==> config.mk <==
export PLATFORM = asap7
export DESIGN_NAME = tlk2711_axil_reg_bridge
export DESIGN_NICKNAME = d
export VERILOG_FILES = /design/src/rtl/tlk2711_pkg.sv /design/src/rtl/tlk2711_axil_hold_reg.sv /design/src/rtl/tlk2711_axil_reg_bridge.sv
export SDC_FILE = /design/constraint.sdc
export NUM_CORES = 1
export LEC_CHECK = 0
export BUFFER_PORTS_ARGS = -buffer_cell BUFx2_ASAP7_75t_R
export CORE_UTILIZATION = 43
export CORNER = BC
export DETAILED_ROUTE_END_ITERATION = 10
export PLACE_DENSITY = 0.71
export SLEW_MARGIN = 20
export SYNTH_ARGS = -nofsm -noshare
export SYNTH_HDL_FRONTEND = slang
export SYNTH_SLANG_ARGS = --single-unit
==> constraint.sdc <==
# times in ps, capacitances in fF
create_clock -name clk -period 485 [get_ports clk]
set_clock_uncertainty 10 [all_clocks]
set_input_delay 24.25 -clock clk [delete_from_list [all_inputs] [get_ports clk]]
set_output_delay 24.25 -clock clk [all_outputs]
set_load 1 [all_outputs]
==> src/rtl/tlk2711_pkg.sv <==
// tlk2711_pkg: shared register-bus constants, AXI response codes and bridge FSM states.
package tlk2711_pkg;
  localparam int REG_DATA_WIDTH = 64;
  localparam int REG_ADDR_WIDTH = 16;
  localparam logic [1:0] RESP_OKAY   = 2'd0;
  localparam logic [1:0] RESP_SLVERR = 2'd2;
  localparam logic [1:0] RESP_DECERR = 2'd3;
  typedef enum logic [2:0] {
    ST_IDLE,
    ST_WR_STROBE,
    ST_WR_RESP,
    ST_RD_STROBE,
    ST_RD_WAIT,
    ST_RD_RESP
  } state_t;
  function automatic logic [1:0] access_resp(input logic out_of_span, input logic malformed);
    return out_of_span ? RESP_DECERR : malformed ? RESP_SLVERR : RESP_OKAY;
  endfunction
endpackage

==> src/rtl/tlk2711_axil_hold_reg.sv <==
// tlk2711_axil_hold_reg: single-entry valid/data holding register for one AXI-Lite request channel.
module tlk2711_axil_hold_reg #(
  parameter int W = 16
) (
  input  logic         clk,
  input  logic         rst,
  input  logic         i_en,
  input  logic         i_valid,
  input  logic [W-1:0] i_data,
  input  logic         i_clr,
  output logic         o_ready,
  output logic         o_held,
  output logic [W-1:0] o_data
);
  logic         r_held;
  logic [W-1:0] r_data;
  assign o_ready = i_en & ~r_held;
  assign o_held  = r_held;
  assign o_data  = r_data;
  always_ff @(posedge clk or posedge rst)
    if (rst) begin
      r_held <= 1'b0;
      r_data <= '0;
    end else if (i_clr) begin
      r_held <= 1'b0;
    end else if (o_ready && i_valid) begin
      r_held <= 1'b1;
      r_data <= i_data;
    end
endmodule

==> src/rtl/tlk2711_axil_reg_bridge.sv <==
// tlk2711_axil_reg_bridge: serialising AXI4-Lite slave driving tlk2711_top register strobes.
// Define TLK2711_AXIL_RANGE_CHECK_EN to answer addresses at or beyond REG_SPAN with DECERR.
module tlk2711_axil_reg_bridge
  import tlk2711_pkg::*;
#(
  parameter int                        AXI_ADDR_WIDTH = 16,
  parameter int                        RD_LATENCY     = 1,
  parameter logic [AXI_ADDR_WIDTH-1:0] REG_SPAN       = 'h100
) (
  input  logic                      clk,
  input  logic                      rst,
  input  logic                      s_axil_awvalid,
  output logic                      s_axil_awready,
  input  logic [AXI_ADDR_WIDTH-1:0] s_axil_awaddr,
  input  logic                      s_axil_wvalid,
  output logic                      s_axil_wready,
  input  logic [63:0]               s_axil_wdata,
  input  logic [7:0]                s_axil_wstrb,
  output logic                      s_axil_bvalid,
  input  logic                      s_axil_bready,
  output logic [1:0]                s_axil_bresp,
  input  logic                      s_axil_arvalid,
  output logic                      s_axil_arready,
  input  logic [AXI_ADDR_WIDTH-1:0] s_axil_araddr,
  output logic                      s_axil_rvalid,
  input  logic                      s_axil_rready,
  output logic [63:0]               s_axil_rdata,
  output logic [1:0]                s_axil_rresp,
  output logic                      o_reg_wen,
  output logic [15:0]               o_reg_waddr,
  output logic [63:0]               o_reg_wdata,
  output logic                      o_reg_ren,
  output logic [15:0]               o_reg_raddr,
  input  logic [63:0]               i_reg_rdata
);
`ifdef TLK2711_AXIL_RANGE_CHECK_EN
  localparam bit RANGE_EN = 1'b1;
`else
  localparam bit RANGE_EN = 1'b0;
`endif
  localparam logic [1:0] LAT = 2'(RD_LATENCY);
  state_t                    r_state, w_next;
  logic                      r_run, r_last_wr;
  logic [1:0]                r_cnt, r_bresp, r_rresp;
  logic [63:0]               r_rdata;
  logic                      w_idle, w_en, w_b_done, w_r_done;
  logic                      w_aw_held, w_w_held, w_ar_held;
  logic [AXI_ADDR_WIDTH-1:0] w_awaddr, w_araddr;
  logic [71:0]               w_wd;
  logic [1:0]                w_wr_resp, w_rd_resp;
  logic                      w_gnt_wr, w_gnt_rd, w_cap;
  // r_run keeps every ready low while reset is asserted and for the first cycle after
  assign w_idle   = r_state == ST_IDLE;
  assign w_en     = r_run & w_idle;
  assign w_b_done = (r_state == ST_WR_RESP) & s_axil_bready;
  assign w_r_done = (r_state == ST_RD_RESP) & s_axil_rready;
  tlk2711_axil_hold_reg #(.W(AXI_ADDR_WIDTH)) u_aw (
    .clk(clk), .rst(rst), .i_en(w_en), .i_valid(s_axil_awvalid), .i_data(s_axil_awaddr),
    .i_clr(w_b_done), .o_ready(s_axil_awready), .o_held(w_aw_held), .o_data(w_awaddr)
  );
  tlk2711_axil_hold_reg #(.W(72)) u_w (
    .clk(clk), .rst(rst), .i_en(w_en), .i_valid(s_axil_wvalid), .i_data({s_axil_wstrb, s_axil_wdata}),
    .i_clr(w_b_done), .o_ready(s_axil_wready), .o_held(w_w_held), .o_data(w_wd)
  );
  tlk2711_axil_hold_reg #(.W(AXI_ADDR_WIDTH)) u_ar (
    .clk(clk), .rst(rst), .i_en(w_en), .i_valid(s_axil_arvalid), .i_data(s_axil_araddr),
    .i_clr(w_r_done), .o_ready(s_axil_arready), .o_held(w_ar_held), .o_data(w_araddr)
  );
  assign w_wr_resp = access_resp(RANGE_EN && (w_awaddr >= REG_SPAN),
                                 (w_awaddr[2:0] != 3'd0) || (w_wd[71:64] != 8'hFF));
  assign w_rd_resp = access_resp(RANGE_EN && (w_araddr >= REG_SPAN), w_araddr[2:0] != 3'd0);
  // round-robin: a write wins a tie only when the previous grant was a read
  assign w_gnt_wr = w_idle & w_aw_held & w_w_held & (~w_ar_held | ~r_last_wr);
  assign w_gnt_rd = w_idle & w_ar_held & ~w_gnt_wr;
  assign w_cap    = ((r_state == ST_RD_STROBE) && (LAT == 2'd0)) ||
                    ((r_state == ST_RD_WAIT) && (r_cnt == LAT));
  always_ff @(posedge clk or posedge rst)
    if (rst) r_state <= ST_IDLE;
    else     r_state <= w_next;
  always_comb begin
    w_next = r_state;
    case (r_state)
      ST_IDLE:      w_next = w_gnt_wr ? ((w_wr_resp == RESP_OKAY) ? ST_WR_STROBE : ST_WR_RESP) :
                             w_gnt_rd ? ((w_rd_resp == RESP_OKAY) ? ST_RD_STROBE : ST_RD_RESP) : ST_IDLE;
      ST_WR_STROBE: w_next = ST_WR_RESP;
      ST_WR_RESP:   w_next = s_axil_bready ? ST_IDLE : ST_WR_RESP;
      ST_RD_STROBE,
      ST_RD_WAIT:   w_next = w_cap ? ST_RD_RESP : ST_RD_WAIT;
      ST_RD_RESP:   w_next = s_axil_rready ? ST_IDLE : ST_RD_RESP;
      default:      w_next = ST_IDLE;
    endcase
  end
  always_ff @(posedge clk or posedge rst)
    if (rst) begin
      r_run     <= 1'b0;
      r_last_wr <= 1'b0;
      r_cnt     <= 2'd0;
      r_bresp   <= RESP_OKAY;
      r_rresp   <= RESP_OKAY;
      r_rdata   <= '0;
    end else begin
      r_run <= 1'b1;
      r_cnt <= (r_state == ST_RD_STROBE) ? 2'd1 : r_cnt + 2'd1;
      if (w_gnt_wr) begin
        r_last_wr <= 1'b1;
        r_bresp   <= w_wr_resp;
      end
      if (w_gnt_rd) begin
        r_last_wr <= 1'b0;
        r_rresp   <= w_rd_resp;
        r_rdata   <= '0;
      end
      if (w_cap) r_rdata <= i_reg_rdata;
    end
  assign s_axil_bvalid = r_state == ST_WR_RESP;
  assign s_axil_bresp  = r_bresp;
  assign s_axil_rvalid = r_state == ST_RD_RESP;
  assign s_axil_rresp  = r_rresp;
  assign s_axil_rdata  = r_rdata;
  assign o_reg_wen     = r_state == ST_WR_STROBE;
  assign o_reg_waddr   = w_awaddr[15:0];
  assign o_reg_wdata   = w_wd[63:0];
  assign o_reg_ren     = r_state == ST_RD_STROBE;
  assign o_reg_raddr   = w_araddr[15:0];
endmodule
==> results of run 1 <==
power by group:
group	internal (mW)	total (mW)	switching (mW)	leakage, nW
combinational	0.872	1.48	0.604	72.1
clock	0.251	0.491	0.239	4.83
sequential	0.912	1.09	0.175	21.1
placed cells by master (no fill, tap or decap):
cell type	n
INVx3	2
INVx5	7
BUFx8	1
AOI211x1	1
INVx4	1
CKINVDCx5p33	1
AOI22x1	1
INVx1	169
OR3x1	5
OAI21x1	1
DFFASRHQNx1	180
NAND3x1	1
AO21x1	1
BUFx6f	2
BUFx2	943
NAND3x2	1
BUFx10	16
NOR2x1	6
OR2x2	1
OR3x4	1
AND3x1	6
BUFx16f	2
TIEHIx1	181
TIELOx1	2
OR5x1	1
AO22x2	9
AO22x1	55
BUFx3	4
OR4x1	3
OA211x2	1
AO221x1	1
BUFx4	1
XNOR2x2	1
OA21x2	106
BUFx12	2
AND2x2	5
NAND2x1	107
CKINVDCx6p67	2
AOI21x1	4
AND5x2	1
worst min-delay path, cell delays in order:
cell,delay [ps]
BUFx2,11
BUFx2,12
BUFx2,12
OA21x2,15
BUFx2,12
Yosys cell counts:
cell	count
NAND2x1	107
AND3x1	6
NAND3x2	1
AND2x2	5
AOI211x1	1
OR4x1	3
OAI21x1	1
TIELOx1	1
OR2x2	1
AO22x2	9
BUFx2	81
BUFx3	12
INVx1	170
DFFASRHQNx1	180
AND5x2	1
AO21x1	1
AOI21x1	4
OR3x1	6
AO221x1	1
XNOR2x2	1
OA21x2	106
NOR2x1	6
AOI22x1	1
TIEHIx1	1
OR5x1	1
BUFx6f	14
AO22x1	55
OA211x2	1
NAND3x1	1
sequential cells by signal, summed over array words and instances, names as in the netlist:
name / cells
u_ar.o_data: 16
u_w.o_data: 72
s_axil_bresp: 1
u_aw.o_held: 1
r_state: 3
u_w.o_held: 1
r_last_wr: 1
s_axil_rresp: 1
r_cnt: 2
u_ar.o_held: 1
s_axil_rdata: 64
r_run: 1
u_aw.o_data: 16
timing repair:
item / in CTS / in global routing
gates resized for setup: 0 / 0
hold endpoints to repair: 212 / 202
setup buffers: 0 / 0
hold buffers: 273 / 327
metal layers:
layer / up-vias / global-route usage / share of wire
M1: 4245 / - / -
M2: 5933 / 0.207 / 0.28
M3: 1008 / 0.217 / 0.53
M4: 231 / 0.0475 / 0.12
M5: 4 / 0.0442 / 0.058
M6: 4 / 0 / 0
M7: - / 0 / 0.0025
final timing paths:
| kind | endpoint | start | cells past startpoint | slack [ps] |
|---|---|---|---|---|
| worst max-delay path | u_w.o_data[23]$_DFFE_PP0P_ | r_state[2]$_DFF_PP0_ | 6 | 126 |
| max in group asynchronous | u_w.o_data[13]$_DFFE_PP0P_ | rst | 7 | 383 |
| worst min register to register | s_axil_rresp[1]$_DFFE_PP0P_ | s_axil_rresp[1]$_DFFE_PP0P_ | 1 | 30 |
| min in group asynchronous | s_axil_rdata[43]$_DFFE_PP0P_ | rst | 6 | 4 |
| worst min-delay path | u_w.o_data[1]$_DFFE_PP0P_ | s_axil_wdata[1] | 5 | -0.8 |
| worst max register to register | u_w.o_data[23]$_DFFE_PP0P_ | r_state[2]$_DFF_PP0_ | 6 | 126 |
kinds of logic after synthesis:
group                     synth area share
and+or+nand+nor                      0.107
AOI/OAI and AO/OA                    0.174
xor gates and xnor gates           0.00136
buffers and inverters                0.139
DFF                                  0.578
other                             0.000740
final cells by class:
cell class | instances | area, um^2 | area share
clock buffer | 20 | 4.01 | 0.0204
sequential | 180 | 68.2 | 0.347
timing repair buffer | 951 | 70.0 | 0.356
multi-input combinational | 319 | 33.4 | 0.170
inverter | 170 | 7.46 | 0.0380
tie | 183 | 8.00 | 0.0407
clock inverter | 12 | 1.90 | 0.00964
tap | 122 | 3.56 | 0.0181
==> results.py, run 1 <==
metrics = {
    "layout": {
        "area_delta_synth_final_pct": 66.4,
        "post-route-util": 0.722,
        "final_cell_count_no_fill": 1957,
        "design_area_um2": 197,
        "n_fill_cell": 1121,
        "antenna_cells": 0,
        "drive_gt1_frac": 0.605,
        "fin_nets": 1997,
    },
    "setup_path": {
        "cp_cell_sequence": "NAND3x2 -> OR3x4 -> BUFx6f -> NAND2x1 -> OA21x2 -> BUFx2",
        "critPathMaxStageDelay_ps": 64,
        "worstPathRequired_ps": 524,
        "cp_num_buf_inv": 2,
        "path_max_fanout": 77,
        "end_kind": "register",
        "cp_top_family": "simple AND/OR/NAND/NOR gates",
        "critical_path_arrival_ps": 397,
        "crit_slowest_cell": "DFFASRHQNx1",
        "path_class": "register to register",
        "crit_path_start_kind": "register",
    },
    "route": {
        "wl_m4_um": 454,
        "drt-total-wl_um": 3640,
        "wl_m3_um": 1940,
        "routedWlPerCell_um": 1.86,
        "vias": 11425,
        "via_per_inst": 5.84,
        "dr.pass1.iters": 4,
        "final_antenna_net_count": 0,
        "drc": 0,
        "wl_m2_um": 1020,
        "drt_iter0_drc": 182,
    },
    "power": {
        "total_power_mw": 3.05,
        "cellLeakagePower_nw": 98.1,
        "power-per-cell-area_mw_per_mm2": 15500,
        "ir_worst_vdd_mv": 8.73,
    },
    "sta": {
        "final_max_slew_viol_count": 0,
        "fin_crit_ps": 359,
        "timing.final.ws_setup_ps": 126,
        "hold_viol": 4,
        "whs_ps": -0.771,
        "period_share": 0.740,
        "fmax_mhz": 2790,
        "setup_viol": 0,
        "tns_ps": 0,
        "worst_pin_slew_ps": 253,
        "slew_headroom": 0.209,
        "rsz0062_at_grt": "no",
    },
    "die": {
        "dieArea_um2": 345,
        "num_rows": 61,
        "dieWidth_um": 18.6,
        "core_um2": 272,
        "dieHeight_um": 18.6,
        "io_pins": 346,
        "initial_core_util": 0.434,
    },
    "status": {
        "status": "finished, violations left",
        "violations": "negative hold slack",
    },
    "global_route": {
        "grt_pass1_vias": 9475,
        "grt_util_all_layers": 0.105,
        "grt_pass1_wl_um": 4650,
        "grt_max_degree": 78,
        "gr-total-overflow": 0,
    },
    "yosys": {
        "synthTopCellsByArea": "DFFASRHQNx1 (58%), OA21x2 (9.2%), NAND2x1 (7.9%)",
        "yosysTopAreaCell": "DFFASRHQNx1",
        "syn_inst": 778,
        "synth_seq_cells": 180,
        "yosysWarnings": 1,
        "synth_cell_type_count": 29,
        "yosysSeqAreaShare": 0.578,
        "synth_top_area_share": 0.578,
        "synth_area_um2": 118,
        "syn_avg_cell_area_um2": 0.152,
    },
    "placed_design": {
        "gp_congestion": 0.555,
        "dp_slack_ps": 175,
        "hpwl_um": 2000,
        "dpl_cell_area_um2": 147,
        "port_buffers": 343,
        "dp.cells": 1325,
    },
    "clocking": {
        "path_clk_slew_ps": 16,
        "cts.sinks": 180,
        "clock_latency_ps": 65,
        "clock_path_buffers": 2,
        "cts_max_level": 4,
        "cts-root-buf": "BUFx4",
        "cts_made_buffers": 17,
        "tritoncts": "done",
    },
    "min_path": {
        "worstHoldPathType": "primary input to register",
    },
    "flow_run": {
        "cap_violations": 0,
    },
}
(Power assumes the default switching activity.)
==> run 2: changes to the inputs <==
--- a/config.mk
+++ b/config.mk
@@ -5,11 +5,12 @@
 export SDC_FILE = /design/constraint.sdc
 export NUM_CORES = 1
 export LEC_CHECK = 0
+export ABC_AREA = 1
 export BUFFER_PORTS_ARGS = -buffer_cell BUFx2_ASAP7_75t_R
 export CORE_UTILIZATION = 43
 export CORNER = BC
 export DETAILED_ROUTE_END_ITERATION = 10
-export PLACE_DENSITY = 0.71
+export PLACE_DENSITY = 0.69
 export SLEW_MARGIN = 20
 export SYNTH_ARGS = -nofsm -noshare
 export SYNTH_HDL_FRONTEND = slang
==> constraint.sdc (replaced) <==
# times in ps, capacitances in fF
create_clock -name clk -period 350 [get_ports clk]
set_clock_uncertainty 10 [all_clocks]
set_input_delay 17.5 -clock clk [delete_from_list [all_inputs] [get_ports clk]]
set_output_delay 17.5 -clock clk [all_outputs]
set_load 1 [all_outputs]
==> results.py, run 2 <==
metrics = {
    "status": {
        "status": "complete, no violations",
    },
    "route": {
        "wl_m2_um": 1270,
        "dr.pass1.iters": 4,
        "wl_m3_um": 2210,
        "vias": 13353,
        "drt-total-wl_um": 4090,
        "final_antenna_net_count": 0,
        "wl_m4_um": 423,
        "drt_iter0_drc": 139,
        "routedWlPerCell_um": 1.79,
        "via_per_inst": 5.85,
        "drc": 0,
    },
    "yosys": {
        "synthTopCellsByArea": "DFFASRHQNx1 (45%), OAI21x1 (13%), NAND3x1 (11%)",
        "synth_seq_cells": 180,
        "synth_most_common_cell": "INVx1",
        "synth_top_area_share": 0.448,
        "synth_cell_type_count": 26,
        "yosys-top-cells-count": "INVx1 (187), DFFASRHQNx1 (180), OAI21x1 (172)",
        "yosysSeqAreaShare": 0.448,
        "syn_avg_cell_area_um2": 0.153,
        "async_reset_ff_frac": 1.00,
        "syn_inst": 998,
        "yosysWarnings": 1,
        "ys.flop_type": "DFFASRHQNx1",
        "synth_area_um2": 152,
        "yosysTopAreaCell": "DFFASRHQNx1",
    },
    "setup_path": {
        "critical_path_arrival_ps": 294,
        "reg2reg_slack_ps": 63,
        "startpoint": "r_state[2]$_DFF_PP0_",
        "r2r-start": "r_state[2]$_DFF_PP0_",
        "reg2reg_depth": 7,
        "worstPathRequired_ps": 323,
        "end_kind": "output pin",
        "path_max_fanout": 16,
        "endpoint": "s_axil_wready",
        "crit_path_start_kind": "register",
        "path_class": "register to output pin",
        "r2r-end": "u_w.o_data[53]$_DFFE_PP0P_",
    },
    "placed_design": {
        "dpl_cell_area_um2": 179,
        "port_buffers": 343,
        "hpwl_um": 2420,
        "dp.cells": 1556,
        "gp_congestion": 0.559,
    },
    "power": {
        "power-per-cell-area_mw_per_mm2": 20100,
        "internal_power_mw": 2.86,
        "ir_worst_vdd_mv": 7.01,
        "power_switching_mw": 1.87,
        "power_frac_comb": 0.536,
        "clkPwrFrac": 0.148,
        "total_power_mw": 4.73,
        "cellLeakagePower_nw": 128,
        "power.share.switching": 0.395,
        "seqPwrFrac": 0.316,
    },
    "layout": {
        "antenna_cells": 0,
        "layout_common_cells": "BUFx2 (1040), INVx1 (185), TIEHIx1 (181)",
        "seq_area_um2": 68.2,
        "drive_gt1_frac": 0.549,
        "n_fill_cell": 1489,
        "fin_nets": 2308,
        "area_delta_synth_final_pct": 54.6,
        "final_cell_count_no_fill": 2284,
        "final_common_cell": "BUFx2",
        "design_area_um2": 235,
        "multi_input_area_um2": 63.0,
        "largest_register_ffs": 72,
    },
    "die": {
        "io_pins": 346,
        "initial_core_util": 0.435,
        "core_um2": 350,
        "dieArea_um2": 434,
        "dieWidth_um": 20.8,
        "dieHeight_um": 20.8,
        "num_rows": 69,
    },
    "clocking": {
        "clock_path_buffers": 2,
        "cts-root-buf": "BUFx4",
        "cts.sinks": 180,
        "cts_max_level": 4,
        "path_clk_slew_ps": 15,
        "cts_resized": 0,
        "clock_latency_ps": 65,
        "tritoncts": "done",
        "cts_made_buffers": 17,
    },
    "global_route": {
        "gr-total-overflow": 0,
        "grt_pass1_wl_um": 5590,
        "grt_pass1_vias": 11385,
        "grt_max_degree": 90,
        "grt_util_all_layers": 0.101,
    },
    "sta": {
        "hold_viol": 0,
        "slew_headroom": 0.313,
        "rsz0062_at_grt": "no",
        "fin_crit_ps": 321,
        "period_share": 0.917,
        "final_max_slew_viol_count": 0,
        "fmax_mhz": 3110,
        "tns_ps": 0,
        "setup_viol": 0,
        "worst_pin_slew_ps": 220,
    },
    "flow_run": {
        "cap_violations": 0,
    },
    "min_path": {
        "holdPathStages": 7,
        "worstHoldPathType": "primary input to register",
    },
}
[run 2: cell type report]
cell class                 instances  area share
clock inverter                     7     0.00378
sequential                       180       0.290
clock buffer                      25      0.0204
inverter                         190      0.0358
tie                              183      0.0340
multi-input combinational        503       0.268
timing repair buffer            1058       0.332
tap                              138      0.0171
[run 2: per-layer routing]
metal	GRT usage	up-vias	share of wire
M1	-	5071	-
M7	0	-	0
M6	0	0	0
M4	0.0377	234	0.10
M3	0.211	879	0.54
M2	0.205	7167	0.31
M5	0.0383	2	0.046
[run 2: cells by family (layout without fill, tap and decap cells)]
| group | Yosys count | in the layout | synth area share |
|---|---|---|---|
| other cells | 2 | 183 | 0.000574 |
| simple gates | 323 | 323 | 0.275 |
| buf+inv | 313 | 1280 | 0.139 |
| flops | 180 | 180 | 0.448 |
| compound gates | 180 | 180 | 0.138 |
[run 2: metrics by stage]
stage | setup slack [ps] | util | hold slack, ps
after global routing | 14.5 | 0.673 | 0.400
after global placement | 92.6 | 0.511 | 23.0
after CTS | 26.2 | 0.594 | -45.3
final | 29.0 | 0.673 | 3.07
after detailed placement | 90.3 | 0.511 | 23.2
after floorplan | 142 | - | 9.99
[run 2: timing repair]
action                    4_1_cts  5_1_grt
hold buffers                  320      376
setup buffers                   0        0
hold endpoints to repair      258      171
[run 2: how the worst min path moves through the flow]
stage	startpoint	end	slack [ps]
detailed placement	i_reg_rdata[10]	s_axil_rdata[10]$_DFFE_PP0P_	23
floorplan	i_reg_rdata[0]	s_axil_rdata[0]$_DFFE_PP0P_	10
finish	i_reg_rdata[13]	s_axil_rdata[13]$_DFFE_PP0P_	3
CTS	s_axil_awaddr[8]	u_aw.o_data[8]$_DFFE_PP0P_	-45
global route	i_reg_rdata[3]	s_axil_rdata[3]$_DFFE_PP0P_	0.4
global placement	i_reg_rdata[33]	s_axil_rdata[33]$_DFFE_PP0P_	23
[run 2: power by group through the flow]
stage / clock, mW / combinational, mW / sequential, mW
final: 0.700 / 2.54 / 1.50
after global routing: 0.727 / 2.65 / 1.51
after CTS: 0.708 / 2.20 / 1.49
after detailed placement: 0 / 1.95 / 1.51
after global placement: 0 / 1.93 / 1.50
after floorplan: 0 / 1.67 / 1.44
[run 2: worst max-delay path, stage by stage, from the launching register on]
cell	delay [ps]
DFFASRHQNx1	76
NAND3x2	40
NOR3x2	41
BUFx6f	35
BUFx2	21
==> run 3: changes to the inputs <==
--- a/config.mk
+++ b/config.mk
@@ -5,13 +5,12 @@
 export SDC_FILE = /design/constraint.sdc
 export NUM_CORES = 1
 export LEC_CHECK = 0
-export ABC_AREA = 1
 export BUFFER_PORTS_ARGS = -buffer_cell BUFx2_ASAP7_75t_R
 export CORE_UTILIZATION = 43
 export CORNER = BC
 export DETAILED_ROUTE_END_ITERATION = 10
-export PLACE_DENSITY = 0.69
-export SLEW_MARGIN = 20
+export PLACE_DENSITY = 0.71
+export SLEW_MARGIN = 10
 export SYNTH_ARGS = -nofsm -noshare
 export SYNTH_HDL_FRONTEND = slang
 export SYNTH_SLANG_ARGS = --single-unit
==> results.py, run 3 (same netlist as run 1, synthesis figures left out) <==
metrics = {
    "sta": {
        "worst_pin_slew_ps": 222,
        "fin_crit_ps": 285,
        "fmax_mhz": 3500,
        "period_share": 0.816,
        "rsz0062_at_grt": "no",
        "whs_ps": -7.84,
        "hold_viol": 90,
        "tns_ps": 0,
        "slew_headroom": 0.305,
        "setup_viol": 0,
        "final_max_slew_viol_count": 0,
    },
    "global_route": {
        "grt_util_all_layers": 0.103,
        "grt_pass1_vias": 9163,
        "gr-total-overflow": 0,
        "grt_pass1_wl_um": 4550,
        "grt_max_degree": 84,
    },
    "power": {
        "cellLeakagePower_nw": 98.2,
        "power-per-cell-area_mw_per_mm2": 21500,
        "ir_worst_vdd_mv": 12.7,
    },
    "min_path": {
        "min_from": "s_axil_wdata[29]",
        "whs_endpoint": "u_w.o_data[29]$_DFFE_PP0P_",
        "holdPathStages": 5,
        "worstHoldPathType": "primary input to register",
    },
    "setup_path": {
        "cp_cell_sequence": "NAND3x2 -> OR3x4 -> BUFx6f -> NAND2x1 -> OA21x2 -> BUFx2",
        "critPathMaxStageDelay_ps": 63,
        "reg2reg_depth": 6,
        "critical_path_arrival_ps": 323,
        "path_class": "register to register",
        "worstPathRequired_ps": 388,
        "cp_top_family": "simple AND/OR/NAND/NOR gates",
        "cp_num_buf_inv": 2,
        "path_max_fanout": 54,
        "r2r-end": "u_w.o_data[56]$_DFFE_PP0P_",
        "r2r-start": "r_state[2]$_DFF_PP0_",
        "crit_path_start_kind": "register",
        "reg2reg_slack_ps": 65,
        "crit_slowest_cell": "DFFASRHQNx1",
        "end_kind": "register",
    },
    "die": {
        "num_rows": 61,
        "initial_core_util": 0.434,
        "core_um2": 272,
        "io_pins": 346,
        "dieArea_um2": 345,
        "dieWidth_um": 18.6,
        "dieHeight_um": 18.6,
    },
    "route": {
        "routedWlPerCell_um": 1.79,
        "drt-total-wl_um": 3510,
        "final_antenna_net_count": 0,
        "via_per_inst": 5.77,
        "vias": 11309,
        "drt_iter0_drc": 270,
        "dr.pass1.iters": 4,
        "drc": 0,
    },
    "layout": {
        "final_cell_count_no_fill": 1960,
        "multi_input_area_um2": 33.4,
        "final_common_cell": "BUFx2",
        "layout_common_cells": "BUFx2 (944), TIEHIx1 (181), DFFASRHQNx1 (180)",
        "post-route-util": 0.722,
        "n_fill_cell": 1048,
        "drive_gt1_frac": 0.606,
        "antenna_cells": 0,
        "fin_nets": 2000,
        "largest_register_ffs": 72,
        "area_delta_synth_final_pct": 66.3,
        "seq_area_um2": 68.2,
    },
    "placed_design": {
        "port_buffers": 343,
        "gp_congestion": 0.553,
        "dp.cells": 1328,
        "hpwl_um": 1990,
    },
    "clocking": {
        "tritoncts": "done",
        "cts_resized": 0,
        "clock_path_buffers": 2,
        "cts.sinks": 180,
        "clock_latency_ps": 64,
        "cts_max_level": 4,
        "path_clk_slew_ps": 15,
        "cts_made_buffers": 17,
        "cts-root-buf": "BUFx4",
    },
    "flow_run": {
        "cap_violations": 0,
    },
    "status": {
        "status": "finished, violations left",
        "violations": "negative hold slack",
    },
}
-- run 3: worst max-delay path by stage --
stage                               from  slack, ps  cells past startpoint                      endpoint
floorplan           r_state[0]$_DFF_PP0_        154                      6  s_axil_rdata[22]$_DFFE_PP0P_
global placement    r_state[2]$_DFF_PP0_        101                      5    u_w.o_data[10]$_DFFE_PP0P_
detailed placement  r_state[2]$_DFF_PP0_         98                      5     u_w.o_data[1]$_DFFE_PP0P_
CTS                 r_state[2]$_DFF_PP0_         83                      6    u_w.o_data[14]$_DFFE_PP0P_
global route        r_state[2]$_DFF_PP0_         68                      6    u_w.o_data[45]$_DFFE_PP0P_
finish              r_state[2]$_DFF_PP0_         65                      6    u_w.o_data[56]$_DFFE_PP0P_
-- run 3: power breakdown --
part	total [mW]	internal [mW]	switching [mW]
Combinational	2.04	1.21	0.830
Sequential	1.51	1.26	0.242
Clock	0.674	0.359	0.315
Total	4.22	2.83	1.39
-- run 3: area by class of cell --
class	count	area share
multi-input cells	319	0.170
inverters	170	0.0381
well taps	122	0.0181
clock buffers	22	0.0217
tie cells	183	0.0407
repair buffers	954	0.356
clock inverters	10	0.00831
flip-flops and latches	180	0.347
-- run 3: metrics by stage --
step                setup WS [ps]  cell area, um^2  total power, mW
finish                       64.5              196             4.22
global route                 68.2              196             4.34
CTS                          83.0              173             3.91
detailed placement           98.3              147             2.98
global placement              101              147             2.96
floorplan                     154              126             2.67
-- run 3: timing repair --
action	4_1_cts	5_1_grt
endpoints found under the hold margin	254	254
hold buffers	273	327
setup buffers	0	0
-- run 3: metal layers --
layer  part of all wire  routed length, um  vias up  global-route usage
M1                    -                  -     4251                   -
M2                 0.28               1000     5918               0.207
M3                 0.53               1870      898               0.209
M4                 0.12                426      242              0.0452
M5                0.061                214        0              0.0452
M6                    0                  0        0                   0
M7                    0                  0        -                   0
-- run 3: worst register-to-register path, stage by stage (launching register included) --
cell and delay [ps]:
DFFASRHQNx1 63, NAND3x2 20, OR3x4 55, BUFx6f 31, NAND2x1 59, OA21x2 18, BUFx2 13
